## src/rtl/pwm_dc_if.sv

```systemverilog
// Tile I/O bundle for pwm_dc: the 8-bit pad-side input and output buses.
`timescale 1ns/1ps
interface pwm_dc_if;
  logic [7:0] io_in;
  logic [7:0] io_out;

  // Pad side drives io_in and observes io_out.
  modport master (
    output io_in,
    input  io_out
  );

  // The PWM block reads io_in and drives io_out.
  modport slave (
    input  io_in,
    output io_out
  );
endinterface

```

## src/rtl/pwm_dc.sv

```systemverilog
// Button-controlled PWM: 10-clock period, duty 0..10 adjusted in single steps by two
// asynchronous push-buttons. Buttons are synchronised through a 3-flop chain and
// edge-detected; duty changes take effect only at the period boundary.
`timescale 1ns/1ps
module pwm_dc (
  input logic     clk,
  input logic     rst,
  pwm_dc_if.slave bus
);

  localparam logic [3:0] PeriodLast = 4'd9;
  localparam logic [3:0] DutyMax    = 4'd10;
  localparam logic [3:0] DutyReset  = 4'd5;

  // io_in[5:4] are the clock/reset pads, already routed to clk/rst; io_in[3:0] are unused.
  logic unused_io_in;
  assign unused_io_in = ^bus.io_in[5:0];

  logic       inc_btn;
  logic       dec_btn;
  assign inc_btn = bus.io_in[6];
  assign dec_btn = bus.io_in[7];

  // Synchroniser chains: bit 0 = s1, bit 1 = s2, bit 2 = s3.
  logic [2:0] inc_sync_q;
  logic [2:0] dec_sync_q;
  logic       inc_press;
  logic       dec_press;

  logic [3:0] duty_q, duty_d;
  logic [3:0] duty_act_q, duty_act_d;
  logic [3:0] cnt_q, cnt_d;
  logic       pwm_q, pwm_d;

  // Shift both button inputs through their synchroniser chains.
  always_ff @(posedge clk or posedge rst) begin
    if (rst) begin
      inc_sync_q <= 3'b000;
      dec_sync_q <= 3'b000;
    end else begin
      inc_sync_q <= {inc_sync_q[1:0], inc_btn};
      dec_sync_q <= {dec_sync_q[1:0], dec_btn};
    end
  end

  // One-cycle press pulse on each synchronised rising edge; holding gives a single step.
  assign inc_press = inc_sync_q[1] & ~inc_sync_q[2];
  assign dec_press = dec_sync_q[1] & ~dec_sync_q[2];

  // Saturating target-duty update; simultaneous presses cancel.
  always_comb begin
    duty_d = duty_q;
    unique case ({inc_press, dec_press})
      2'b10: begin
        if (duty_q < DutyMax) duty_d = duty_q + 4'd1;
      end
      2'b01: begin
        if (duty_q != 4'd0) duty_d = duty_q - 4'd1;
      end
      default: begin
        duty_d = duty_q;
      end
    endcase
  end

  // Period counter, active-duty reload at the boundary, and next PWM level.
  always_comb begin
    // Any illegal count (10..15) recovers to 0 on the next edge.
    cnt_d      = (cnt_q >= PeriodLast) ? 4'd0 : cnt_q + 4'd1;
    duty_act_d = (cnt_q == PeriodLast) ? duty_q : duty_act_q;
    pwm_d      = (cnt_q < duty_act_q);
  end

  // Duty, counter and output registers.
  always_ff @(posedge clk or posedge rst) begin
    if (rst) begin
      duty_q     <= DutyReset;
      duty_act_q <= DutyReset;
      cnt_q      <= 4'd0;
      pwm_q      <= 1'b0;
    end else begin
      duty_q     <= duty_d;
      duty_act_q <= duty_act_d;
      cnt_q      <= cnt_d;
      pwm_q      <= pwm_d;
    end
  end

  assign bus.io_out = {1'b0, duty_q, pwm_q, 2'b00};

endmodule

```

## src/flat_wrapper.sv

```systemverilog
// flat-port wrapper written by rule: the top's interface ports become plain ports
module pwm_dc_flat 
  (clk, rst, bus_io_in, bus_io_out);
  pwm_dc_if bus_i ();
  input logic clk;
  input logic rst;
  input wire logic [$bits(bus_i.io_in)-1:0] bus_io_in;
  output wire logic [$bits(bus_i.io_out)-1:0] bus_io_out;
  assign bus_i.io_in = bus_io_in;
  assign bus_io_out = bus_i.io_out;
  pwm_dc u_core (.clk(clk), .rst(rst), .bus(bus_i));
endmodule
```

## config.mk

```make
export PLATFORM = ihp-sg13g2
export DESIGN_NAME = pwm_dc_flat
export DESIGN_NICKNAME = d
export VERILOG_FILES = /design/src/rtl/pwm_dc_if.sv /design/src/rtl/pwm_dc.sv /design/src/flat_wrapper.sv
export SDC_FILE = /design/constraint.sdc
export NUM_CORES = 1
export LEC_CHECK = 0
export BUFFER_PORTS_ARGS = -buffer_cell sg13g2_buf_1
export CAP_MARGIN = 20
export CORE_AREA = 18 18 81 84
export DETAILED_ROUTE_END_ITERATION = 7
export DIE_AREA = 0 0 99 102
export GPL_ROUTABILITY_DRIVEN = 0
export PLACE_DENSITY_LB_ADDON = 0.15
export SYNTH_ARGS = -nofsm -noshare
export SYNTH_HDL_FRONTEND = slang
export SYNTH_SLANG_ARGS = --single-unit
```

## constraint.sdc

```tcl
create_clock -name clk -period 2.1 [get_ports clk]
set_clock_uncertainty 0.05 [all_clocks]
set_input_delay 0.42 -clock clk [delete_from_list [all_inputs] [get_ports clk]]
set_output_delay 0.42 -clock clk [all_outputs]
set_load 0.1 [all_outputs]
```

; ---- Word-level counts from Yosys, hierarchy flattened
; Index checks and enable logic that the tools add are counted.
[op_classes]
addsub = 3
n_lt_le_gt_ge = 3
n_eq_ne = 5
muxes = 4
bitwise = 4
reduce_logical = 3
[op_table]
columns = op, n
row1 = 4-bit 2-to-1 mux, 3
row2 = 4-bit by 1-bit adder with 4-bit output (second input constant), 2
row3 = 4-bit one-hot mux with 2 select lines, 1
row4 = 4-bit == test (second input constant), 1
row5 = 4-bit greater-or-equal comparator (second input constant), 1
row6 = 4-bit < comparator, 1
row7 = 4-bit < comparator (second input constant), 1
row8 = 2-bit by 1-bit inequality test with 1-bit output (second input constant), 2
row9 = 4-bit nonzero test, 1
row10 = 4-bit by 1-bit subtractor with 4-bit output (second input constant), 1
row11 = 3-bit AND reduction, 1
row12 = 1-bit bitwise AND, 2
row13 = 2-bit by 1-bit == test with 1-bit output (second input constant), 1
row14 = 2-bit == test (second input constant), 1
row15 = 1-bit inverter, 2
row16 = 2-bit nonzero test, 1
[word_totals]
regBits = 19
out_inout_bits = 8
elab_cells = 28

; ---- Longest topological paths before layout
; Gate-level depths: netlist of run 1.
[logic_depth]
word_depth = 5
depth_mapped = 5
ltp_nobuf = 4

; ---- Least setup slack after synthesis of run 1
; No wires, ideal clock.
[synth_timing]
kind = reg2reg
start = register u_core.duty_q[1]
end = register u_core.duty_q[0]
setup_ns = 0.121
arrival_ns = 0.959
required_ns = 1.929
setup_slack_ns = 0.969
path_stages_with_launch = 5
n_path_buf = 0
synth_period_minus_slack_ns = 1.131
path_cell_list = dfrbpq_1 nor2b_1 nand2b_1 a21oi_1 or3_1
[synth_via]
elab_chain_len = 3
word_cells_on_any_way = 5
classes_between = order compare (1) / eq/ne (2) / reduce/logical (2)
[synth_lines]
columns = element, line
row1 = start: declaration, pwm_dc.sv:30  ; logic [3:0] duty_q, duty_d;
row2 = start signal: assignment, pwm_dc.sv:77  ; duty_q <= DutyReset;
row3 = start signal: assignment, pwm_dc.sv:82  ; duty_q <= duty_d;
row4 = 4-bit < comparator / 4-bit nonzero test (equally long branches), "pwm_dc.sv:55, pwm_dc.sv:58"
row5 = 2-bit by 1-bit inequality test with 1-bit output (no source line), --
row6 = 3-bit AND reduction (no source line) (*), --
; Mark *: on every way between the ends. The rest lies on a longest branch, timed or not.
; A chain may end at the register's enable or synchronous reset.

; ---- Worst setup path in the final report of run 1
[layout_timing]
start = register u_core.duty_q[0]
end = output bus_io_out[3]
[layout_rtl]
columns = element, line
row1 = end: declaration, flat_wrapper.sv:8  ; output wire logic [$bits(bus_i.io_out)-1:0] bus_io_out;
; No word-level cell between the ends.

==> summary.md, run 1 <==
| Metric | Value |
|---|---|
| Drt total wl | `2320 um` |
| Clock Latency Late Sink | `0.19 ns` |
| First-pass DRT Iterations | `4` |
| Min-delay src | `u_core.dec_sync_q[0]$_DFF_PP0_` |
| Post-CTS Resized | `0` |
| Outcome | `completed` |
| Final period utilization | `67.4%` |
| GRT Overall Usage | `3.48%` |
| Seq cells post-synth | `19` |
| Initial Util | `40.5%` |
| ANT cells | `0` |
| Worst Path Arrival | `0.95 ns` |
| H-tree depth | `2` |
| Power density over the cells | `468 nW/um^2` |
| Total gr overflow | `0` |
| Via-per-instance ratio | `5.81` |
| Main synth FF type | `dfrbpq_1` |
| Sink Count | `19` |
| Layout Nets | `124` |
| Setup ws final | `0.684 ns` |
| CP max FO | `8` |
| Max-capacitance violation count | `0` |
| DRT iter0 DRCs | `48` |
| P&R area growth vs syn | `6.70%` |
| Die Width | `99 um` |
| Relative slew slack | `83.3%` |
| Placed cell count | `107` |
| Die Height | `102 um` |
| Final Hold Fails | `0` |
| Cell count after synthesis | `99` |
| Global routing usage on Metal2 | `8.74%` |
| Core area | `4010 um^2` |
| Kind of critical path | `register to output port` |
| Netlist cell types | `21` |
| Non-filler cells, final | `113` |
| Mapped Avg Cell Area | `16.4 um^2` |
| Fin. max-slew vios | `0` |
| CP endpoint kind | `output port` |
| Hold WC Path Type | `register to register` |
| Crit path from | `u_core.duty_q[0]$_DFFE_PP1P_` |
| Post-CTS Setup Bufs | `0` |
| FP Rows | `17` |
| Slew @ Worst Pin | `0.420 ns` |
| Port bufs | `8` |
| Mapped Area | `1630 um^2` |
| Routed Antenna Nets | `0` |
| DR vias | `657` |
| Commonest cells in the synthesized netlist | `dfrbpq_1 (19), o21ai_1 (15), nand2_1 (13)` |
| Metal3 Use GR | `5.50%` |
| Pre-CTS setup slack | `0.889 ns` |
| # hold bufs at CTS | `0` |
| Global-route wire length before repair | `3660 um` |
| Ports | `18` |
| Post-route DRC violation count | `0` |
| Area contributors post-synth | `dfrbpq_1 (57%), o21ai_1 (8.4%), nand2_1 (5.8%)` |
| Root Buffer | `buf_2` |
| DP Wirelength | `1740 um` |
| YS warnings | `1` |
| N_taps | `0` |
| Reg-to-reg startpoint | `u_core.cnt_q[1]$_DFF_PP0_` |
| Fmax | `706 MHz` |
| Wirelength per Cell | `20.6 um` |
| Grt peak-use layer | `Metal2` |
| Post-synthesis sequential area ratio | `57.3%` |
| Peak VDD IR | `4.00 mV` |
| CTS tree | `built` |
| Fraction of layout cells with a size suffix above 1 | `7.08%` |
| TritonCTS Buffers | `5` |
| CP Launch Type | `register` |
| Required @ worst endpoint | `1.63 ns` |
| Final min period | `1.42 ns` |
| Largest net degree at the start of global routing | `9` |
| Vias in the first global route | `626` |
| CTS max path bufs | `2` |
| Yosys top cell area share | `57.3%` |
| Leakage | `149 nW` |
| Initial antenna violation count | `0` |
| Die ar. | `10100 um^2` |
| Worst-path clk slew | `0.06 ns` |
| Top-count cell post-synth | `dfrbpq_1` |
| Yosys top cell by area | `dfrbpq_1` |
| Setup TNS | `0 ns` |
| RSZ-0062 raised after global routing | `no` |
| Max-fanout violation count | `0` |
| Final setup viols | `0` |
| Metal4 GRT Util | `0%` |
-- where the power goes --
part | internal, mW | total [mW] | switching, mW
registers | 0.521 | 0.547 | 0.0255
clock network | 0.0487 | 0.122 | 0.0736
logic | 0.0354 | 0.144 | 0.108
-- registers in the layout, indices dropped and copies added (netlist names) --
name               flops
u_core.pwm_q           1
u_core.dec_sync_q      3
u_core.cnt_q           4
u_core.duty_q          4
u_core.duty_act_q      4
u_core.inc_sync_q      3
-- through the flow --
stage / utilization (%) / hold WS (ns) / total power [mW] / instance area, um^2
3_3_place_gp: 42.0 / 0.135 / 0.699 / 1680
5_1_grt: 43.3 / 0.150 / 0.848 / 1730
4_1_cts: 43.3 / 0.149 / 0.820 / 1730
3_5_place_dp: 42.0 / 0.134 / 0.699 / 1680
6_report: 43.3 / 0.148 / 0.812 / 1730
2_1_floorplan: - / 0.134 / 0.673 / 1640
-- critical path, stage by stage, from the launching register on --
cell	delay, ns
dfrbpq_1	0.25
inv_1	0.13
buf_1	0.37
-- metal layers --
| metal | part of all wire (%) | routed length (um) |
|---|---|---|
| Metal5 | 0 | 0 |
| Metal4 | 1.1 | 26 |
| Metal3 | 41 | 959 |
| Metal2 | 58 | 1340 |
-- layout make-up --
cell class              instances  area, um^2
multi-input cells              65         602
clock inverters                 1        5.44
clock buffers                   5        45.4
tie cells                       3        21.8
inverters                       9        49.0
fillers                       247        2280
flip-flops and latches         19         931
repair buffers                 11        79.8
-- logic make-up after synthesis --
logic type	synth area share [%]
AND/OR/NAND/NOR	21.2
AO/OA/AOI/OAI	13.2
flip-flops	57.3
buffers and inverters	5.25
XOR/XNOR	2.68
other	0.446
-- final timing paths --
kind / to / slack (ns) / depth (start not counted)
min reg2reg: u_core.dec_sync_q[1]$_DFF_PP0_ / 0.15 / 0
min: u_core.dec_sync_q[1]$_DFF_PP0_ / 0.15 / 0
max in group asynchronous: u_core.duty_act_q[2]$_DFFE_PP1P_ / 1.23 / 3
max reg2reg: u_core.duty_act_q[0]$_DFFE_PP1P_ / 1.10 / 3
min in group asynchronous: u_core.duty_act_q[1]$_DFFE_PP0P_ / 0.50 / 2
max: bus_io_out[3] / 0.68 / 2
-- cell usage in the layout, fill, tap and decap left out, types with 3 or more instances in the layout --
cell type,count
nand3_1,4
buf_2,5
nand2_1,13
dfrbpq_1,19
nor3_1,3
tielo,3
nor2_1,7
buf_1,11
inv_1,10
a21oi_1,3
o21ai_1,15
xnor2_1,3
nor2b_1,5
(Power assumes the default switching activity.)
==> run 2: changes to the inputs <==
==> constraint.sdc (replaced) <==
create_clock -name clk -period 1.4 [get_ports clk]
set_clock_uncertainty 0.05 [all_clocks]
set_input_delay 0.28 -clock clk [delete_from_list [all_inputs] [get_ports clk]]
set_output_delay 0.28 -clock clk [all_outputs]
set_load 0.1 [all_outputs]
==> summary.md, run 2 (synthesis gave the netlist of run 1 again) <==
| Metric | Value |
|---|---|
| First-pass DRT Iterations | `4 (unchanged)` |
| Root Buffer | `buf_2` |
| Final min period | `1.17 ns` |
| H-tree depth | `2 (unchanged)` |
| Final period utilization | `83.5%` |
| Setup TNS | `0 ns (unchanged)` |
| R2R depth | `3 (unchanged)` |
| CTS tree | `built` |
| N_taps | `0 (unchanged)` |
| Global-route wire length before repair | `4170 um (+14%)` |
| Port bufs | `8 (unchanged)` |
| Slowest-stage cell, CP | `buf_1` |
| Commonest non-fill, non-tap cell in the layout | `dfrbpq_1` |
| Die Width | `99 um (unchanged)` |
| CTS max path bufs | `2 (unchanged)` |
| Required @ worst endpoint | `1.07 ns (-0.56 ns)` |
| Buf/Inv on CP | `1 (-1)` |
| Biggest regs | `u_core.cnt_q: 4 flops, u_core.duty_act_q: 4 flops, u_core.duty_q: 4 flops` |
| Outcome | `completed` |
| Worst-path clk slew | `0.06 ns (about the same)` |
| Fraction of layout cells with a size suffix above 1 | `8.85% (+1.8 points)` |
| Levels on crit path | `1 (-1)` |
| Vias in the first global route | `695 (+11%)` |
| CP Launch Type | `register` |
| Crit-path cells | `buf_1` |
| Power density over the cells | `706 nW/um^2 (+51%)` |
| # hold bufs at CTS | `0 (unchanged)` |
| FP Rows | `17 (unchanged)` |
| Commonest non-fill, non-tap cells in the layout | `dfrbpq_1 (19), o21ai_1 (15), nand2_1 (13)` |
| CP endpoint kind | `output port` |
| TritonCTS Buffers | `5 (unchanged)` |
| Post-CTS Resized | `0 (unchanged)` |
| Largest net degree at the start of global routing | `9 (unchanged)` |
| Layout Nets | `124 (unchanged)` |
| Worst path top cell family by delay | `buffers and inverters` |
| Leakage | `147 nW (-0.72%)` |
| Drt total wl | `2360 um (+1.4%)` |
| Slew @ Worst Pin | `0.419 ns (-0.000812 ns)` |
| Clock Latency Late Sink | `0.20 ns (about the same)` |
| Post-CTS Setup Bufs | `0 (unchanged)` |
| Core area | `4010 um^2 (unchanged)` |
| Die Height | `102 um (unchanged)` |
| FF/Latch Area | `931 um^2 (unchanged)` |
| Peak VDD IR | `2.35 mV (-41%)` |
| Total gr overflow | `0 (unchanged)` |
| Initial antenna violation count | `0 (unchanged)` |
| DRT iter0 DRCs | `61 (+27%)` |
| DR vias | `680 (+3.5%)` |
| Sink Count | `19 (unchanged)` |
| Wirelength per Cell | `20.9 um (+1.4%)` |
| Initial Util | `40.5% (unchanged)` |
| RSZ-0062 raised after global routing | `no` |
| Kind of critical path | `register to output port` |
| Max-capacitance violation count | `0 (unchanged)` |
| DP Wirelength | `1730 um (about the same)` |
| Placed cell count | `107 (unchanged)` |
| Worst Path Arrival | `0.84 ns (-0.11 ns)` |
| Die ar. | `10100 um^2 (unchanged)` |
| Ports | `18 (unchanged)` |
| Final setup viols | `0 (unchanged)` |
| Util after Layout | `43.3% (+0.090 points)` |
| CP max FO | `7 (-1)` |
| Via-per-instance ratio | `6.02 (+3.5%)` |
| Final Hold Fails | `0 (unchanged)` |
| Hold WC Path Type | `primary input to register` |
| Fmax | `856 MHz` |
| Fillers | `251 (+1.6%)` |
| Routed Antenna Nets | `0 (unchanged)` |
| ANT cells | `0 (unchanged)` |
| Relative slew slack | `83.3% (about the same)` |
| Footprint of the multi-input gates | `602 um^2 (unchanged)` |
| GRT Overall Usage | `3.85% (+0.37 points)` |
| Non-filler cells, final | `113 (unchanged)` |
| Hold Path Stages | `1 (+1)` |
| Slowest cell delay on critical path | `0.38 ns (about the same)` |
| Post-route DRC violation count | `0 (unchanged)` |
| Fin. max-slew vios | `0 (unchanged)` |
| P&R area growth vs syn | `6.92%` |
| Max-fanout violation count | `0 (unchanged)` |
[run 2: path summary, 6_finish.rpt]
check                                               startpoint                          endpoint  slack (ns)
worst min-delay path                              bus_io_in[6]    u_core.inc_sync_q[0]$_DFF_PP0_        0.12
worst min register to register  u_core.dec_sync_q[0]$_DFF_PP0_    u_core.dec_sync_q[1]$_DFF_PP0_        0.15
max in group asynchronous                                  rst  u_core.duty_act_q[3]$_DFFE_PP0P_        0.67
worst max register to register       u_core.cnt_q[1]$_DFF_PP0_  u_core.duty_act_q[3]$_DFFE_PP0P_        0.40
min in group asynchronous                                  rst  u_core.duty_act_q[0]$_DFFE_PP1P_        0.35
worst max-delay path              u_core.duty_q[1]$_DFFE_PP0P_                     bus_io_out[4]        0.23
[run 2: cell type report]
class,instances,area share (%)
Sequential cell,19,53.5
Clock inverter,1,0.313
Tie cell,3,1.25
Inverter,9,2.82
Timing Repair Buffer,11,4.80
Multi-Input combinational cell,65,34.7
Clock buffer,5,2.61
[run 2: metal layers]
| layer | global-route usage, % | up-vias | routed length (um) |
|---|---|---|---|
| Metal1 | - | 367 | - |
| Metal2 | 10.3 | 297 | 1300 |
| Metal3 | 5.54 | 16 | 1000 |
| Metal4 | 0 | 0 | 51 |
| Metal5 | 0 | - | 0 |
[run 2: report_power, final]
group	internal, mW	switching, mW
registers	0.781	0.0393
logic	0.0557	0.164
clock network	0.0730	0.113
total	0.910	0.316
[run 2: per-stage QoR]
step                hold WS, ns  total power, mW  setup slack (ns)  cell area [um^2]
global route             0.0917             1.29             0.155              1740
finish                    0.119             1.23             0.232              1740
CTS                       0.112             1.24             0.210              1740
global placement          0.135             1.05             0.440              1690
floorplan                 0.134             1.01             0.269              1640
detailed placement        0.134             1.05             0.419              1690
==> run 3: changes to the inputs <==
==> constraint.sdc (replaced) <==
create_clock -name clk -period 0.94 [get_ports clk]
set_clock_uncertainty 0.05 [all_clocks]
set_input_delay 0.188 -clock clk [delete_from_list [all_inputs] [get_ports clk]]
set_output_delay 0.188 -clock clk [all_outputs]
set_load 0.1 [all_outputs]
==> summary.md, run 3 (synthesis gave the netlist of run 1 again) <==
| Metric | Value |
|---|---|
| Outcome | `completed` |
| CP endpoint kind | `register` |
| Final min period | `0.910 ns` |
| Via-per-instance ratio | `5.88 (-2.3%)` |
| Commonest non-fill, non-tap cell in the layout | `dfrbpq_1` |
| DR vias | `764 (+12%)` |
| Crit-path cells | `nor2b_2 -> nand2_2 -> buf_2 -> o21ai_1 -> o21ai_1` |
| Max-fanout violation count | `0 (unchanged)` |
| RSZ-0062 raised after global routing | `yes` |
| Fmax | `1100 MHz` |
| Routed Antenna Nets | `0 (unchanged)` |
| Metal2 wire length | `1580 um (+21%)` |
| CP Launch Type | `register` |
| Biggest regs | `u_core.cnt_q: 4 flops, u_core.duty_act_q: 4 flops, u_core.duty_q: 4 flops` |
| Worst Path Arrival | `0.94 ns (+0.10 ns)` |
| Crit path from | `u_core.dec_sync_q[1]$_DFF_PP0_` |
| Kind of critical path | `register to register` |
| Post-route DRC violation count | `0 (unchanged)` |
| Drt total wl | `2740 um (+16%)` |
| Die Height | `102 um (unchanged)` |
| P&R area growth vs syn | `22.0%` |
| Worst path top cell family by delay | `simple AND/OR/NAND/NOR gates` |
| GRT Overall Usage | `4.09% (+0.24 points)` |
| Clock Latency Late Sink | `0.20 ns (about the same)` |
| FP Rows | `17 (unchanged)` |
| Util after Layout | `49.5% (+6.1 points)` |
| Peak VDD IR | `6.16 mV (+160%)` |
| Min-delay src | `u_core.dec_sync_q[0]$_DFF_PP0_` |
| Largest net degree at the start of global routing | `9 (unchanged)` |
| Vias in the first global route | `711 (+2.3%)` |
| Most common cell type on the critical path | `o21ai_1` |
| CP max FO | `6 (-1)` |
| Commonest non-fill, non-tap cells in the layout | `dfrbpq_1 (16), o21ai_1 (15), buf_1 (15)` |
| Leakage | `136 nW (-7.5%)` |
| TritonCTS Buffers | `5 (unchanged)` |
| ANT cells | `0 (unchanged)` |
| Final Hold Fails | `0 (unchanged)` |
| Fraction of layout cells with a size suffix above 1 | `20.8% (+12 points)` |
| Worst-path clk slew | `0.06 ns (about the same)` |
| Slowest-stage cell, CP | `dfrbpq_2` |
| Die Width | `99 um (unchanged)` |
| Core area | `4010 um^2 (unchanged)` |
| Layout Nets | `139 (+12%)` |
| Initial Util | `40.5% (unchanged)` |
| Hold WC Path Type | `register to register` |
| CTS max path bufs | `2 (unchanged)` |
| Total gr overflow | `0 (unchanged)` |
| Slew @ Worst Pin | `0.149 ns (-0.270 ns)` |
| WL Metal4 | `92 um (+80%)` |
| DP Wirelength | `1950 um (+12%)` |
| Global-route wire length before repair | `4210 um (+1.1%)` |
| Initial antenna violation count | `0 (unchanged)` |
| Relative slew slack | `94.0% (+11 points)` |
| Root Buffer | `buf_2` |
| Metal3 routed WL | `1070 um (+6.5%)` |
| Max-capacitance violation count | `0 (unchanged)` |
| Fillers | `241 (-4.0%)` |
| Fin. max-slew vios | `0 (unchanged)` |
| N_taps | `0 (unchanged)` |
| Ports | `18 (unchanged)` |
| H-tree depth | `2 (unchanged)` |
| First-pass DRT Iterations | `4 (unchanged)` |
| Buf/Inv on CP | `1 (unchanged)` |
| Hold Slack | `0.151 ns (+0.0322 ns)` |
| Required @ worst endpoint | `0.97 ns (-0.10 ns)` |
| Final period utilization | `96.8%` |
| Reg-to-reg startpoint | `u_core.dec_sync_q[1]$_DFF_PP0_` |
| Port bufs | `8 (unchanged)` |
| Wirelength per Cell | `21.1 um (+1.1%)` |
| Power density over the cells | `990 nW/um^2 (+40%)` |
| Slowest cell delay on critical path | `0.20 ns (-0.18 ns)` |
| Die ar. | `10100 um^2 (unchanged)` |
| Final setup viols | `0 (unchanged)` |
| DRT iter0 DRCs | `50 (-18%)` |
| Sink Count | `19 (unchanged)` |
| CTS tree | `built` |
run 3: layout make-up:
type	instances	area (um^2)	area share [%]
repair buffers	26	287	14.5
inverters	9	52.6	2.65
clock inverters	1	5.44	0.274
tie cells	3	21.8	1.10
multi-input cells	65	621	31.3
flip-flops and latches	19	936	47.2
clock buffers	7	59.9	3.02
run 3: report_power, final:
group          switching (mW)  internal, mW
clock network           0.181         0.133
logic                   0.276         0.154
registers              0.0522          1.17
run 3: layer usage:
metal | vias to the layer above | share of wire, % | track usage, %
Metal5 | - | 0 | 0
Metal4 | 0 | 3.4 | 0.141
Metal3 | 24 | 39 | 6.13
Metal2 | 342 | 58 | 10.5
Metal1 | 398 | - | -
run 3: path summary, 6_finish.rpt:
kind	to	slack (ns)	depth (start not counted)
worst max register to register	u_core.duty_q[2]$_DFFE_PP1P_	0.03	5
worst min register to register	u_core.dec_sync_q[1]$_DFF_PP0_	0.15	0
worst max-delay path	u_core.duty_q[2]$_DFFE_PP1P_	0.03	5
worst min-delay path	u_core.dec_sync_q[1]$_DFF_PP0_	0.15	0
min in group asynchronous	u_core.inc_sync_q[2]$_DFF_PP0_	0.20	2
max in group asynchronous	u_core.duty_act_q[3]$_DFFE_PP0P_	0.44	3
run 3: worst register-to-register path, stage delays in order, from the launching register on:
cell      delay (ns)
dfrbpq_2        0.20
nor2b_2         0.17
nand2_2         0.11
buf_2           0.10
o21ai_1         0.09
o21ai_1         0.08
run 3: metrics by stage:
step	setup slack [ns]	area (um^2)	TNS (ns)	total power [mW]	cells
final	0.0303	1980	0	1.96	130
after global routing	-0.0437	1980	-0.114	2.05	130
after CTS	0.00491	1890	0	1.96	125
after detailed placement	0.0301	1820	0	1.64	117
after global placement	0.0470	1820	0	1.64	117
after floorplan	-0.0200	1650	-0.0200	1.51	101
run 3: what timing repair did:
| action | 4_1_cts | 5_1_grt |
|---|---|---|
| pin swaps | 0 | 2 |
| setup buffers | 0 | 3 |
| resized for setup | 2 | 7 |
| setup endpoints to repair | 1 | 6 |
| hold endpoints to repair | 0 | 2 |
| hold buffers | 0 | 2 |
